[config.mk]
export PLATFORM = ihp-sg13g2
export DESIGN_NAME = edge_oneshot_bank_flat
export DESIGN_NICKNAME = d
export VERILOG_FILES = /design/src/rtl/edge_oneshot_pkg.sv /design/src/rtl/edge_oneshot_bank_if.sv /design/src/rtl/edge_oneshot_chan.sv /design/src/rtl/edge_oneshot_bank.sv /design/src/flat_wrapper.sv
export SDC_FILE = /design/constraint.sdc
export NUM_CORES = 1
export LEC_CHECK = 0
export BUFFER_PORTS_ARGS = -buffer_cell sg13g2_buf_2
export CELL_PAD_IN_SITES_DETAIL_PLACEMENT = 1
export CELL_PAD_IN_SITES_GLOBAL_PLACEMENT = 1
export CORE_UTILIZATION = 30
export CTS_BUF_LIST = sg13g2_buf_4
export DETAILED_ROUTE_END_ITERATION = 10
export GPL_ROUTABILITY_DRIVEN = 1
export GPL_TIMING_DRIVEN = 0
export PLACE_DENSITY = 0.54
export SKIP_CTS_REPAIR_TIMING = 1
export SYNTH_ARGS = -nofsm -noshare
export SYNTH_HDL_FRONTEND = slang
export SYNTH_SLANG_ARGS = --single-unit
[constraint.sdc]
create_clock -name clk -period 1 [get_ports clk]
set_clock_uncertainty 0.05 [all_clocks]
set_input_delay 0.15 -clock clk [delete_from_list [all_inputs] [get_ports clk]]
set_output_delay 0.15 -clock clk [all_outputs]
set_load 0.03 [all_outputs]
[src/rtl/edge_oneshot_pkg.sv]
// Shared constants and state encoding for the edge-to-pulse conditioner bank.
package edge_oneshot_pkg;

  localparam int EDGE_RISE = 0;
  localparam int EDGE_FALL = 1;
  localparam int EDGE_BOTH = 2;

  typedef enum logic [1:0] {
    RPT_IDLE   = 2'd0,
    RPT_DELAY  = 2'd1,
    RPT_REPEAT = 2'd2
  } rpt_state_t;

endpackage

[src/rtl/edge_oneshot_bank_if.sv]
// Control/status bundle between the button pins and the game-control logic.
interface edge_oneshot_bank_if #(
  parameter int CHANNELS = 4
);
  logic                en;
  logic [CHANNELS-1:0] din;
  logic [CHANNELS-1:0] level_out;
  logic [CHANNELS-1:0] pulse_out;
  logic                any_pulse;

  modport master (output en, din, input level_out, pulse_out, any_pulse);
  modport slave  (input en, din, output level_out, pulse_out, any_pulse);
endinterface

[src/rtl/edge_oneshot_chan.sv]
// One channel: synchroniser, debounce counter, edge detect and hold-to-repeat FSM.
module edge_oneshot_chan
  import edge_oneshot_pkg::*;
#(
  parameter int SYNC_STAGES     = 2,
  parameter int DEBOUNCE_CYCLES = 16,
  parameter int EDGE_MODE       = EDGE_RISE,
  parameter int REPEAT_DELAY    = 0,
  parameter int REPEAT_PERIOD   = 1
) (
  input  logic clk,
  input  logic rst_n,
  input  logic en,
  input  logic din,
  output logic level,
  output logic pulse,
  output logic pulse_nxt
);

  localparam int CW     = (DEBOUNCE_CYCLES > 1) ? $clog2(DEBOUNCE_CYCLES) : 1;
  localparam int RMAX   = (REPEAT_DELAY > REPEAT_PERIOD) ? REPEAT_DELAY : REPEAT_PERIOD;
  localparam int RW     = (RMAX > 1) ? $clog2(RMAX) : 1;
  localparam bit RPT_EN = (REPEAT_DELAY > 0) && (EDGE_MODE != EDGE_BOTH);

  logic [SYNC_STAGES-1:0] sync_q;
  logic [CW-1:0]          cnt_q;
  logic                   level_q;
  logic                   pulse_q;
  logic                   din_s;
  logic                   toggle;
  logic                   edge_hit;

  rpt_state_t    state_q, state_d;
  logic [RW-1:0] rcnt_q, rcnt_d;
  logic          rpt_pulse;

  assign din_s  = sync_q[SYNC_STAGES-1];
  // The D-th consecutive mismatching cycle is the one that flips the level.
  assign toggle = (din_s != level_q) && (cnt_q == CW'(DEBOUNCE_CYCLES - 1));
  assign edge_hit = toggle && ((EDGE_MODE == EDGE_BOTH) ||
                               ((EDGE_MODE == EDGE_RISE) && !level_q) ||
                               ((EDGE_MODE == EDGE_FALL) &&  level_q));

  always_ff @(posedge clk or negedge rst_n) begin
    if (!rst_n) begin
      sync_q  <= '0;
      cnt_q   <= '0;
      level_q <= 1'b0;
      pulse_q <= 1'b0;
      state_q <= RPT_IDLE;
      rcnt_q  <= '0;
    end else begin
      sync_q  <= {sync_q[SYNC_STAGES-2:0], din};
      pulse_q <= pulse_nxt;
      state_q <= state_d;
      rcnt_q  <= rcnt_d;
      if (din_s != level_q) begin
        if (toggle) begin
          level_q <= ~level_q;
          cnt_q   <= '0;
        end else begin
          cnt_q <= cnt_q + CW'(1);
        end
      end else begin
        cnt_q <= '0;
      end
    end
  end

  // Any level change while holding means the input left the active level.
  always_comb begin
    state_d   = state_q;
    rcnt_d    = rcnt_q;
    rpt_pulse = 1'b0;
    if (!en || !RPT_EN) begin
      state_d = RPT_IDLE;
    end else begin
      unique case (state_q)
        RPT_IDLE: begin
          if (edge_hit) begin
            state_d = RPT_DELAY;
            rcnt_d  = RW'(REPEAT_DELAY - 1);
          end
        end
        RPT_DELAY, RPT_REPEAT: begin
          if (toggle) begin
            state_d = RPT_IDLE;
          end else if (rcnt_q == '0) begin
            rpt_pulse = 1'b1;
            rcnt_d    = RW'(REPEAT_PERIOD - 1);
            state_d   = RPT_REPEAT;
          end else begin
            rcnt_d = rcnt_q - RW'(1);
          end
        end
        default: state_d = RPT_IDLE;
      endcase
    end
  end

  assign pulse_nxt = en && (edge_hit || rpt_pulse);
  assign level     = level_q;
  assign pulse     = pulse_q;

endmodule

[src/rtl/edge_oneshot_bank.sv]
// Multi-channel edge-to-pulse conditioner: CHANNELS independent channels plus a merged pulse flag.
module edge_oneshot_bank
  import edge_oneshot_pkg::*;
#(
  parameter int CHANNELS        = 4,
  parameter int SYNC_STAGES     = 2,
  parameter int DEBOUNCE_CYCLES = 16,
  parameter int EDGE_MODE       = EDGE_RISE,
  parameter int REPEAT_DELAY    = 0,
  parameter int REPEAT_PERIOD   = 1
) (
  input logic             clk,
  input logic             rst_n,
  edge_oneshot_bank_if.slave bus
);

  if (EDGE_MODE < EDGE_RISE || EDGE_MODE > EDGE_BOTH) begin : g_bad_mode
    $error("edge_oneshot_bank: EDGE_MODE must be 0, 1 or 2");
  end
  if (CHANNELS < 1 || CHANNELS > 32 || SYNC_STAGES < 2 || SYNC_STAGES > 4 ||
      DEBOUNCE_CYCLES < 1 || DEBOUNCE_CYCLES > 65535 ||
      REPEAT_DELAY < 0 || REPEAT_PERIOD < 1) begin : g_bad_param
    $error("edge_oneshot_bank: parameter out of range");
  end

  logic [CHANNELS-1:0] level_w;
  logic [CHANNELS-1:0] pulse_w;
  logic [CHANNELS-1:0] pulse_nxt_w;
  logic                any_q;

  for (genvar g = 0; g < CHANNELS; g++) begin : g_chan
    edge_oneshot_chan #(
      .SYNC_STAGES    (SYNC_STAGES),
      .DEBOUNCE_CYCLES(DEBOUNCE_CYCLES),
      .EDGE_MODE      (EDGE_MODE),
      .REPEAT_DELAY   (REPEAT_DELAY),
      .REPEAT_PERIOD  (REPEAT_PERIOD)
    ) u_chan (
      .clk      (clk),
      .rst_n    (rst_n),
      .en       (bus.en),
      .din      (bus.din[g]),
      .level    (level_w[g]),
      .pulse    (pulse_w[g]),
      .pulse_nxt(pulse_nxt_w[g])
    );
  end

  // Built from the pre-register pulses so it lands in the same cycle as pulse_out.
  always_ff @(posedge clk or negedge rst_n) begin
    if (!rst_n) any_q <= 1'b0;
    else        any_q <= |pulse_nxt_w;
  end

  assign bus.level_out = level_w;
  assign bus.pulse_out = pulse_w;
  assign bus.any_pulse = any_q;

endmodule

[src/flat_wrapper.sv]
// flat-port wrapper written by rule: the top's interface ports become plain ports
module edge_oneshot_bank_flat import edge_oneshot_pkg::*;
#(
  parameter int CHANNELS        = 4,
  parameter int SYNC_STAGES     = 2,
  parameter int DEBOUNCE_CYCLES = 16,
  parameter int EDGE_MODE       = EDGE_RISE,
  parameter int REPEAT_DELAY    = 0,
  parameter int REPEAT_PERIOD   = 1
)
  (clk, rst_n, bus_en, bus_din, bus_level_out, bus_pulse_out, bus_any_pulse);
  edge_oneshot_bank_if #(.CHANNELS(CHANNELS)) bus_i ();
  input logic clk;
  input logic rst_n;
  input wire logic [$bits(bus_i.en)-1:0] bus_en;
  input wire logic [$bits(bus_i.din)-1:0] bus_din;
  output wire logic [$bits(bus_i.level_out)-1:0] bus_level_out;
  output wire logic [$bits(bus_i.pulse_out)-1:0] bus_pulse_out;
  output wire logic [$bits(bus_i.any_pulse)-1:0] bus_any_pulse;
  assign bus_i.en = bus_en;
  assign bus_i.din = bus_din;
  assign bus_level_out = bus_i.level_out;
  assign bus_pulse_out = bus_i.pulse_out;
  assign bus_any_pulse = bus_i.any_pulse;
  edge_oneshot_bank #(.CHANNELS(CHANNELS), .SYNC_STAGES(SYNC_STAGES), .DEBOUNCE_CYCLES(DEBOUNCE_CYCLES), .EDGE_MODE(EDGE_MODE), .REPEAT_DELAY(REPEAT_DELAY), .REPEAT_PERIOD(REPEAT_PERIOD)) u_core (.clk(clk), .rst_n(rst_n), .bus(bus_i));
endmodule
# After elaboration in Yosys (flattened, before gate mapping)
# Index checks and enable logic that the tools add are counted.
# totals
reg_bits	33
elab_cells	62
# classes
add_sub_neg	4
n_eq_ne	8
mux	8
bitwise	4
n_reduce_logical	21
# op_table
op	count
two-way mux 4 bit	8
adder 4 x 1 -> 4 bit, second input constant	4
== test 4 bit, second input constant	4
logical AND 1 bit	12
AND reduction 2 bit	4
logical NOT 1 bit	4
inequality test 1 bit	4
inverter 1 bit	4
OR reduction 4 bit	1

# Longest topological paths before layout
# Gate-level depths: netlist (run 1).
# depth
depth_word	5
depth_mapped	3
depth_no_buf	3

# By module
# From an unflattened synthesis (run 1), not the netlist that was laid out.
# hier_totals
hier_cells	90
area_unflattened_um2	2226.3
# modules_own_cells
module	instances	cells_per_inst	area_each_um2	seq_area_each_um2
edge_oneshot_chan	4	22	540.7	391.9
edge_oneshot_bank	1	2	63.5	49.0

# Worst setup path before layout (run 1)
# OpenSTA, ideal clock, no wires.
# synth_timing
path_type	register to register
start	register u_core.g_chan[1].u_chan.cnt_q[0]
end	register u_core.any_q, in the netlist u_core.bus.any_pulse
setup_time_ps	116
arrival_ps	582
setup_slack_ps	251
stages_incl_launch_ff	4
path_buffers	0
synth_period_minus_slack_ps	749
path_cell_list	dfrbpq_1 nand4_1 nor3_2 or4_1
# synth_via
elab_chain_len	5
# synth_rtl
element	line	source
start, declared	edge_oneshot_chan.sv:26	logic [CW-1:0] cnt_q;
start signal, assigned	edge_oneshot_chan.sv:62	cnt_q <= cnt_q + CW'(1);
== test 4 bit	edge_oneshot_chan.sv:39	assign toggle = (din_s != level_q) && (cnt_q == CW'(DEBOUNCE_CYCLES - 1));
logical AND 1 bit	edge_oneshot_chan.sv:39	
logical AND 1 bit	edge_oneshot_chan.sv:40	assign edge_hit = toggle && ((EDGE_MODE == EDGE_BOTH) ||
logical AND 1 bit	edge_oneshot_chan.sv:101	assign pulse_nxt = en && (edge_hit || rpt_pulse);
via u_core.g_chan[1].u_chan.pulse_nxt	edge_oneshot_chan.sv:17	output logic pulse_nxt
OR reduction 4 bit	edge_oneshot_bank.sv:52	else any_q <= |pulse_nxt_w;
end signal, assigned	edge_oneshot_bank.sv:52	
end, declared	edge_oneshot_bank.sv:29	logic any_q;
# The timed path passes the listed nets, and every way through them passes these cells.
# A chain may end at the register's enable or synchronous reset.

# Worst setup path after layout (run 1)
# Same ends and word-level chain as after synthesis.

==> results of run 1 <==
-- worst min-delay path by stage --
stage          cells after the start                                   startpoint                                           to  slack (ps)
4_1_cts                            1                                   bus_din[2]  u_core.g_chan[2].u_chan.sync_q[0]$_DFF_PN0_         -50
2_1_floorplan                      0                                   bus_din[0]  u_core.g_chan[0].u_chan.sync_q[0]$_DFF_PN0_         130
6_report                           3                                       bus_en      u_core.g_chan[3].u_chan.pulse$_DFF_PN0_          90
3_5_place_dp                       0  u_core.g_chan[2].u_chan.sync_q[0]$_DFF_PN0_  u_core.g_chan[2].u_chan.sync_q[1]$_DFF_PN0_         130
3_3_place_gp                       0  u_core.g_chan[2].u_chan.sync_q[0]$_DFF_PN0_  u_core.g_chan[2].u_chan.sync_q[1]$_DFF_PN0_         130
5_1_grt                            3                                       bus_en      u_core.g_chan[1].u_chan.pulse$_DFF_PN0_          80
-- per-stage QoR --
step,hold slack (ps),cell area [sq um],power [mW],util,setup WS [ps]
2_1_floorplan,132,2320,1.91,-,251
6_report,85.7,2720,2.62,0.375,144
3_5_place_dp,135,2490,1.96,0.342,149
3_3_place_gp,135,2450,1.95,0.337,163
4_1_cts,-47.8,2660,2.64,0.366,131
5_1_grt,79.0,2720,2.72,0.375,85.4
-- cell families (layout without fill, tap and decap cells) --
group                  Yosys count  count (layout)  share of synthesized area
buffers and inverters            8              48                     0.0251
XOR/XNOR                        16              16                      0.100
AND/OR/NAND/NOR                 37              37                      0.144
flip-flops                      33              33                      0.698
multiplexers                     4               4                     0.0321
-- synthesized netlist by cell type --
cell,number,area share
xor2_1,8,0.050
nor2_1,16,0.050
buf_1,8,0.025
nor3_2,4,0.028
or4_1,1,0.0063
nand3_1,4,0.016
dfrbpq_1,33,0.70
xnor2_1,8,0.050
nand4_1,4,0.019
nand2_1,8,0.025
mux2_2,1,0.0086
mux2_1,3,0.024
-- flip-flops by register name, summed over array words and instances (netlist names) --
name and count:
u_core.g_chan.u_chan.sync_q 8, u_core.g_chan.u_chan.pulse 4, u_core.g_chan.u_chan.cnt_q 16, u_core.bus.any_pulse 1, u_core.g_chan.u_chan.level 4
-- layer usage --
layer,share of wire,track usage
Metal5,0,0
Metal4,0.00031,0
Metal3,0.45,0.0560
Metal2,0.55,0.0780
-- critical path: cells and delay by family, from the launching register on --
kind / cells / cell delay (ps)
and+or+nand+nor: 3 / 460
DFF: 1 / 240
-- area by class of cell --
type | count | share of cell area
Sequential cell | 33 | 0.594
Buffer | 8 | 0.0213
Clock buffer | 9 | 0.0480
Multi-Input combinational cell | 57 | 0.235
Clock inverter | 7 | 0.0140
Timing Repair Buffer | 24 | 0.0873
-- report_power, final --
group	switching, mW	internal [mW]
registers	0.0320	1.83
clock network	0.321	0.350
logic	0.0412	0.0412
total	0.394	2.22
==> results.py, run 1 <==
metrics = {
    "run_status": {
        "outcome": "finished, final reports clean",
    },
    "finish": {
        "final_common_cell": "dfrbpq_1",
        "fill_cells": 495,
        "multiInputGateArea_sq_um": 640,
        "drive_above_1_share": 0.210,
        "syn_to_final_growth_pct": 17.6,
        "antennaDiodeCount": 0,
        "instances_no_fill": 138,
        "final_cell_mix": "33 x dfrbpq_1, 16 x nor2_1, 15 x buf_2, 13 x buf_1, 9 x buf_4",
        "seqCellArea_sq_um": 1620,
        "nets": 140,
    },
    "synth": {
        "yosys_register_bits": 33,
        "syn_nets": 105,
        "synth_area_sq_um": 2320,
        "yosysUniqueCellTypes": 12,
        "syn-instance-count": 98,
        "synth_area_per_cell_sq_um": 23.6,
        "ys.warnings.count": 1,
        "ys_seq_area_frac": 0.698,
    },
    "worst_setup_path": {
        "start_kind": "register",
        "rr_endpoint": "u_core.bus.any_pulse$_DFF_PN0_",
        "r2r_start": "u_core.g_chan[1].u_chan.cnt_q[0]$_DFF_PN0_",
        "critPathArrivalTime_ps": 910,
        "cp_cell_sequence": "nand4_1, nor3_2, or4_1",
        "cpPeakStageDelay_ps": 240,
        "end_kind": "register",
        "crit_path_end": "u_core.bus.any_pulse$_DFF_PN0_",
        "path_class": "reg -> reg",
        "reg2reg_slack_ps": 140,
        "slowest_stage": "dfrbpq_1",
        "critPathLaunch": "u_core.g_chan[1].u_chan.cnt_q[0]$_DFF_PN0_",
        "reg2regPathDepth": 3,
        "cp_max_fo": 5,
        "required_ps": 1050,
    },
    "die": {
        "coreArea_sq_um": 7260,
        "taps": 0,
        "initial_core_util": 0.319,
        "die_h_microns": 123,
        "die_w_microns": 123,
        "fp.dieArea_sq_um": 15100,
        "row_count": 22,
        "design.portCount": 16,
    },
    "global_routing": {
        "grt_pass1_wl_microns": 5210,
        "grt_max_degree": 9,
        "grt_pass1_vias": 824,
        "overflow": 0,
        "antenna_found_initial": 0,
        "grtUsageTotal": 0.0328,
    },
    "sta": {
        "hold_viol_final": 0,
        "drv_fanout": 0,
        "post-route-period-util": 0.856,
        "max_freq_mhz": 1170,
        "tightest_slew_ps": 224,
        "min_period_ps": 856,
        "grt_setup_unrepaired": "false",
        "setup_tns_ps": 0,
        "drv_slew": 0,
        "setup_viol": 0,
        "max_slew_margin": 0.910,
    },
    "power": {
        "irDropWorstVdd_mv": 6.17,
        "p_leak_nw": 286,
        "power_density_nw_per_um2": 962,
    },
    "drt": {
        "drt_iter0_drc": 44,
        "wl_metal3_microns": 1420,
        "wl_microns": 3180,
        "drt-metal2-wl_microns": 1750,
        "drtAntennaViolNets": 0,
        "wl_per_cell_microns": 23.0,
        "routed_via_density": 5.38,
        "dr.pass1.iters": 5,
        "num_vias": 743,
        "drc": 0,
        "wl_metal4_microns": 1,
    },
    "placement": {
        "place_hpwl_microns": 2290,
        "io_buffers": 15,
        "place_inst": 118,
        "gp_congestion": 0.459,
    },
    "clocking": {
        "clk_root_buffer_cell": "buf_4",
        "clk_latency_ps": 220,
        "cts_buffers": 9,
        "cts_tree": "built",
        "cts.sinks": 33,
        "clock_path_buffers": 2,
        "clk_pin_slew_ps": 40,
        "htreeDepth": 3,
    },
    "flow_run": {
        "maxCapViolCount": 0,
    },
    "hold_path": {
        "hold_path.class": "in -> reg",
    },
}
Power figures use the tool's default switching activity.
==> run 2, diff against run 1 <==
- CORE_ASPECT_RATIO: not set -> 0.6
==> run 2 against run 1 <==
Setup slack worse by 15 ps. Routed wire length is 5.0% higher. First-iteration DRC count is 20% lower. Register-to-register slack hardly changed. Sequential share of layout area stayed put. Via count is 4.4% higher. Die area is 1.3% higher. Combinational power hardly changed. Critical path type unchanged. Largest power group unchanged. Highest routed layer unchanged.
==> results.py, run 2 (synthesized netlist as in run 1, its figures left out) <==
metrics = {
    "global_routing": {
        "grt_pass1_wl_microns": 5520,
        "antenna_found_initial": 0,
        "grt_use_metal4": 0,
        "use_metal2": 0.0874,
        "grt_max_degree": 9,
        "grt_pass1_vias": 881,
        "metal3_usage": 0.0570,
        "gr-max-usage-layer": "Metal2",
        "grtUsageTotal": 0.0352,
        "overflow": 0,
    },
    "die": {
        "row_count": 17,
        "design.portCount": 16,
        "fp.dieArea_sq_um": 15300,
        "initial_core_util": 0.319,
        "die_h_microns": 103,
        "die_w_microns": 148,
        "coreArea_sq_um": 7250,
        "taps": 0,
    },
    "finish": {
        "antennaDiodeCount": 0,
        "fill_cells": 488,
        "regMostFlops": "u_core.g_chan.u_chan.cnt_q",
        "final_cell_mix": "33 x dfrbpq_1, 16 x nor2_1, 15 x buf_2, 13 x buf_1, 9 x buf_4",
        "instances_no_fill": 138,
        "drive_above_1_share": 0.210,
        "syn_to_final_growth_pct": 17.6,
        "nets": 140,
        "design_area_sq_um": 2720,
        "largest_register_ffs": 16,
        "final_common_cell": "dfrbpq_1",
        "reg.largest.list": "u_core.g_chan.u_chan.cnt_q: 16 flops, u_core.g_chan.u_chan.sync_q: 8 flops",
    },
    "sta": {
        "hold_viol_final": 0,
        "max_freq_mhz": 1150,
        "grt_setup_unrepaired": "false",
        "drv_fanout": 0,
        "drv_slew": 0,
        "max_slew_margin": 0.904,
        "min_period_ps": 870,
        "timing.final.ws_setup_ps": 130,
        "post-route-period-util": 0.870,
        "fin_hold_ws_ps": 76.1,
        "tightest_slew_ps": 241,
        "setup_viol": 0,
    },
    "drt": {
        "drc": 0,
        "drtAntennaViolNets": 0,
        "num_vias": 776,
        "dr.pass1.iters": 4,
        "wl_metal3_microns": 1520,
        "routed_via_density": 5.62,
        "wl_microns": 3340,
        "drt-metal2-wl_microns": 1810,
        "drt_iter0_drc": 35,
        "wl_metal4_microns": 8,
        "wl_per_cell_microns": 24.2,
    },
    "power": {
        "p_leak_nw": 285,
        "power.total_mw": 2.63,
        "power_density_nw_per_um2": 966,
        "irDropWorstVdd_mv": 6.01,
    },
    "clocking": {
        "cts_tree": "built",
        "cts.sinks": 33,
        "clk_root_buffer_cell": "buf_4",
        "clock_path_buffers": 2,
        "cts_buffers": 9,
        "htreeDepth": 3,
        "clk_latency_ps": 220,
        "clk_pin_slew_ps": 40,
    },
    "placement": {
        "io_buffers": 15,
        "place_ws_ps": -130,
        "gp_congestion": 0.454,
        "place_inst": 118,
        "place_hpwl_microns": 2330,
        "dpl_cell_area_sq_um": 2490,
    },
    "run_status": {
        "outcome": "finished, final reports clean",
    },
    "worst_setup_path": {
        "cp_max_fo": 5,
        "critPathArrivalTime_ps": 930,
        "path_class": "reg -> reg",
        "required_ps": 1060,
        "end_kind": "register",
        "start_kind": "register",
    },
    "hold_path": {
        "hold_path.class": "in -> reg",
    },
    "flow_run": {
        "maxCapViolCount": 0,
    },
}
==> run 2: cell counts in the layout (fill, tap and decap cells not counted) <==
Identical to the previous run, type by type.
==> run 2: through the flow <==
step / TNS [ps] / utilization
2_1_floorplan: 0 / -
3_3_place_gp: 0 / 0.338
3_5_place_dp: -1040 / 0.343
4_1_cts: 0 / 0.366
5_1_grt: 0 / 0.375
6_report: 0 / 0.375
==> run 2: worst paths after layout <==
path / slack, ps / to / depth (start not counted) / from
setup reg to reg: 130 / u_core.bus.any_pulse$_DFF_PN0_ / 3 / u_core.g_chan[3].u_chan.cnt_q[0]$_DFF_PN0_
hold / removal: 80 / u_core.g_chan[2].u_chan.pulse$_DFF_PN0_ / 3 / bus_en
max in group asynchronous: 140 / u_core.g_chan[3].u_chan.cnt_q[3]$_DFF_PN0_ / 4 / rst_n
hold reg to reg: 150 / u_core.g_chan[3].u_chan.sync_q[1]$_DFF_PN0_ / 0 / u_core.g_chan[3].u_chan.sync_q[0]$_DFF_PN0_
min in group asynchronous: 200 / u_core.g_chan[1].u_chan.sync_q[0]$_DFF_PN0_ / 2 / rst_n
setup / recovery: 130 / u_core.bus.any_pulse$_DFF_PN0_ / 3 / u_core.g_chan[3].u_chan.cnt_q[0]$_DFF_PN0_
==> run 2: area by class of cell <==
type	count	area, sq um	area share
Clock buffer	9	131	0.0480
Multi-Input combinational cell	57	640	0.235
Sequential cell	33	1620	0.594
Timing Repair Buffer	24	238	0.0873
Clock inverter	7	38.1	0.0140
Buffer	8	58.1	0.0213
==> run 2: where the power goes <==
| group | internal [mW] | switching, mW | total [mW] |
|---|---|---|---|
| Combinational | 0.0411 | 0.0415 | 0.0826 |
| Clock | 0.350 | 0.331 | 0.682 |
| Sequential | 1.83 | 0.0325 | 1.86 |
==> run 2: routing by layer <==
metal   part of all wire  up-vias
Metal1                 -      419
Metal2              0.54      354
Metal3              0.45        3
Metal4            0.0024        0
Metal5                 0        -
==> run 2: critical path, stage by stage (launching register included) <==
cell,delay [ps]
dfrbpq_1,240
nand4_1,200
nor3_2,160
or4_1,110
==> run 3, diff against run 2 <==
- ABC_AREA: not set -> 1
- PLACE_DENSITY: 0.54 -> 0.55
- SKIP_CTS_REPAIR_TIMING: 1 -> not set
- SLEW_MARGIN: not set -> 20
==> run 3 against run 2 <==
Via count increased by 5.9%. Critical path depth decreased by 1. Clock power decreased by 2%. Largest cell class unchanged.
==> results.py, run 3 <==
metrics = {
    "run_status": {
        "outcome": "finished, final reports clean",
    },
    "drt": {
        "wl_microns": 3290,
        "drt-metal2-wl_microns": 1720,
        "num_vias": 822,
        "wl_per_cell_microns": 20.8,
        "drc": 0,
        "wl_metal3_microns": 1570,
        "routed_via_density": 5.20,
        "drtAntennaViolNets": 0,
        "wl_metal4_microns": 0,
        "dr.pass1.iters": 4,
        "drt_iter0_drc": 16,
    },
    "clocking": {
        "clk_pin_slew_ps": 40,
        "clock_path_buffers": 2,
        "clk_root_buffer_cell": "buf_4",
        "cts_tree": "built",
        "cts_resized": 0,
        "cts_setup_buffers": 0,
        "cts.sinks": 33,
        "cts_buffers": 9,
        "cts_hold_buf": 4,
        "htreeDepth": 3,
        "clk_latency_ps": 220,
    },
    "synth": {
        "synthSimpleGateAreaFrac": 0.229,
        "synth_area_leader_cell": "dfrbpq_1",
        "muxShareOfSynthArea": 0,
        "yosysUniqueCellTypes": 14,
        "synth_xor_area_frac": 0.0246,
        "synth_area_per_cell_sq_um": 20.0,
        "ys.warnings.count": 1,
        "netlist.area_leader.share": 0.686,
        "syn-instance-count": 118,
        "synth_comb_area_leader": "simple AND/OR/NAND/NOR gates",
        "yosys-top-cells-area": "dfrbpq_1 69%, nor2_1 7.4%, nand2_2 3.7%",
        "ys_top_cells_by_count": "33 x dfrbpq_1, 24 x nor2_1, 9 x inv_1, 9 x nor3_1",
        "syn_nets": 125,
        "synth_most_common_cell": "dfrbpq_1",
        "synth_compound_area_frac": 0.0154,
        "synth_area_sq_um": 2360,
        "ys_seq_area_frac": 0.686,
        "yosys_register_bits": 33,
        "synth-main-ff-cell": "dfrbpq_1",
    },
    "placement": {
        "gp_congestion": 0.467,
        "place_ws_ps": -93.9,
        "place_hpwl_microns": 2470,
        "place_inst": 138,
        "io_buffers": 15,
        "dpl_cell_area_sq_um": 2530,
    },
    "die": {
        "row_count": 17,
        "design.portCount": 16,
        "fp.dieArea_sq_um": 15500,
        "die_w_microns": 149,
        "taps": 0,
        "coreArea_sq_um": 7310,
        "initial_core_util": 0.322,
        "die_h_microns": 104,
    },
    "hold_path": {
        "min_to": "u_core.g_chan[1].u_chan.pulse$_DFF_PN0_",
        "hold_depth": 3,
        "hold_path.class": "in -> reg",
        "hold_start": "bus_en",
    },
    "sta": {
        "max_freq_mhz": 1190,
        "drv_slew": 0,
        "tightest_slew_ps": 226,
        "hold_viol_final": 0,
        "grt_setup_unrepaired": "false",
        "min_period_ps": 842,
        "post-route-period-util": 0.842,
        "setup_viol": 0,
        "max_slew_margin": 0.910,
        "timing.final.ws_setup_ps": 158,
        "drv_fanout": 0,
    },
    "finish": {
        "syn_to_final_growth_pct": 17.2,
        "fill_cells": 502,
        "final_cell_mix": "33 x dfrbpq_1, 24 x nor2_1, 16 x inv_1, 15 x buf_2, 13 x buf_1",
        "largest_register_ffs": 16,
        "drive_above_1_share": 0.253,
        "final_core_util": 0.378,
        "reg.largest.list": "u_core.g_chan.u_chan.cnt_q: 16 flops, u_core.g_chan.u_chan.sync_q: 8 flops",
        "antennaDiodeCount": 0,
        "instances_no_fill": 158,
        "regMostFlops": "u_core.g_chan.u_chan.cnt_q",
        "final_common_cell": "dfrbpq_1",
        "design_area_sq_um": 2760,
        "nets": 160,
    },
    "worst_setup_path": {
        "cp_top_family": "flip-flops",
        "rr_endpoint": "u_core.bus.any_pulse$_DFF_PN0_",
        "required_ps": 800,
        "start_kind": "register",
        "r2r_start": "u_core.g_chan[3].u_chan.cnt_q[0]$_DFF_PN0_",
        "critPathArrivalTime_ps": 640,
        "path_class": "reg -> out",
        "cp_max_fo": 4,
        "reg2reg_slack_ps": 220,
        "cp_cell_sequence": "buf_1, buf_2",
        "reg2regPathDepth": 6,
        "end_kind": "output port",
        "slowest_stage": "dfrbpq_1",
        "crit_buf_inv": 2,
        "cpPeakStageDelay_ps": 220,
    },
    "global_routing": {
        "grt_max_degree": 9,
        "grtUsageTotal": 0.0353,
        "antenna_found_initial": 0,
        "overflow": 0,
        "grt_pass1_vias": 961,
        "grt_pass1_wl_microns": 5750,
    },
    "power": {
        "power_density_nw_per_um2": 940,
        "power.total_mw": 2.60,
        "p_leak_nw": 286,
        "irDropWorstVdd_mv": 7.91,
    },
    "flow_run": {
        "maxCapViolCount": 0,
    },
}
run 3: cell families after synthesis:
logic type      after synthesis
simple gates                 60
xor+xnor                      4
buf+inv                      17
compound gates                4
flops                        33
run 3: metrics by stage:
step	hold WS [ps]	TNS (ps)
after global routing	74.5	0
final	84.9	0
after global placement	135	0
after floorplan	132	0
after CTS	76.7	0
after detailed placement	135	-1420
run 3: cell type report:
type | instances | area (sq um) | share of cell area
Inverter | 9 | 49.0 | 0.0177
Timing Repair Buffer | 24 | 238 | 0.0860
Clock buffer | 9 | 131 | 0.0473
Buffer | 8 | 58.1 | 0.0210
Multi-Input combinational cell | 68 | 633 | 0.229
Clock inverter | 7 | 38.1 | 0.0138
Sequential cell | 33 | 1620 | 0.585
run 3: routing by layer:
layer | part of all wire | vias to the layer above | global-route usage
Metal2 | 0.52 | 359 | 0.0794
Metal4 | 0 | 0 | 0
Metal5 | 0 | - | 0
Metal1 | - | 463 | -
Metal3 | 0.48 | 0 | 0.0632
run 3: where the power goes:
group	internal, mW	switching, mW
Combinational	0.0441	0.0441
Clock	0.350	0.319
Sequential	1.82	0.0178
run 3: tightest hold or removal path, stage by stage:
cell and delay [ps]:
buf_2 70, nand3b_1 60, nor2_2 40
run 3: worst max-delay path by stage:
stage                                                             end  depth (start not counted)                                       start  slack (ps)
after global routing                                 bus_level_out[1]                          2   u_core.g_chan[1].u_chan.level$_DFFE_PN0P_          80
after CTS                                            bus_level_out[1]                          2   u_core.g_chan[1].u_chan.level$_DFFE_PN0P_         130
final                                                bus_level_out[1]                          2   u_core.g_chan[1].u_chan.level$_DFFE_PN0P_         160
after global placement     u_core.g_chan[0].u_chan.cnt_q[0]$_DFF_PN0_                          1                                       rst_n         150
after floorplan                        u_core.bus.any_pulse$_DFF_PN0_                          6  u_core.g_chan[3].u_chan.cnt_q[0]$_DFF_PN0_         330
after detailed placement  u_core.g_chan[0].u_chan.sync_q[0]$_DFF_PN0_                          4                                       rst_n         -90
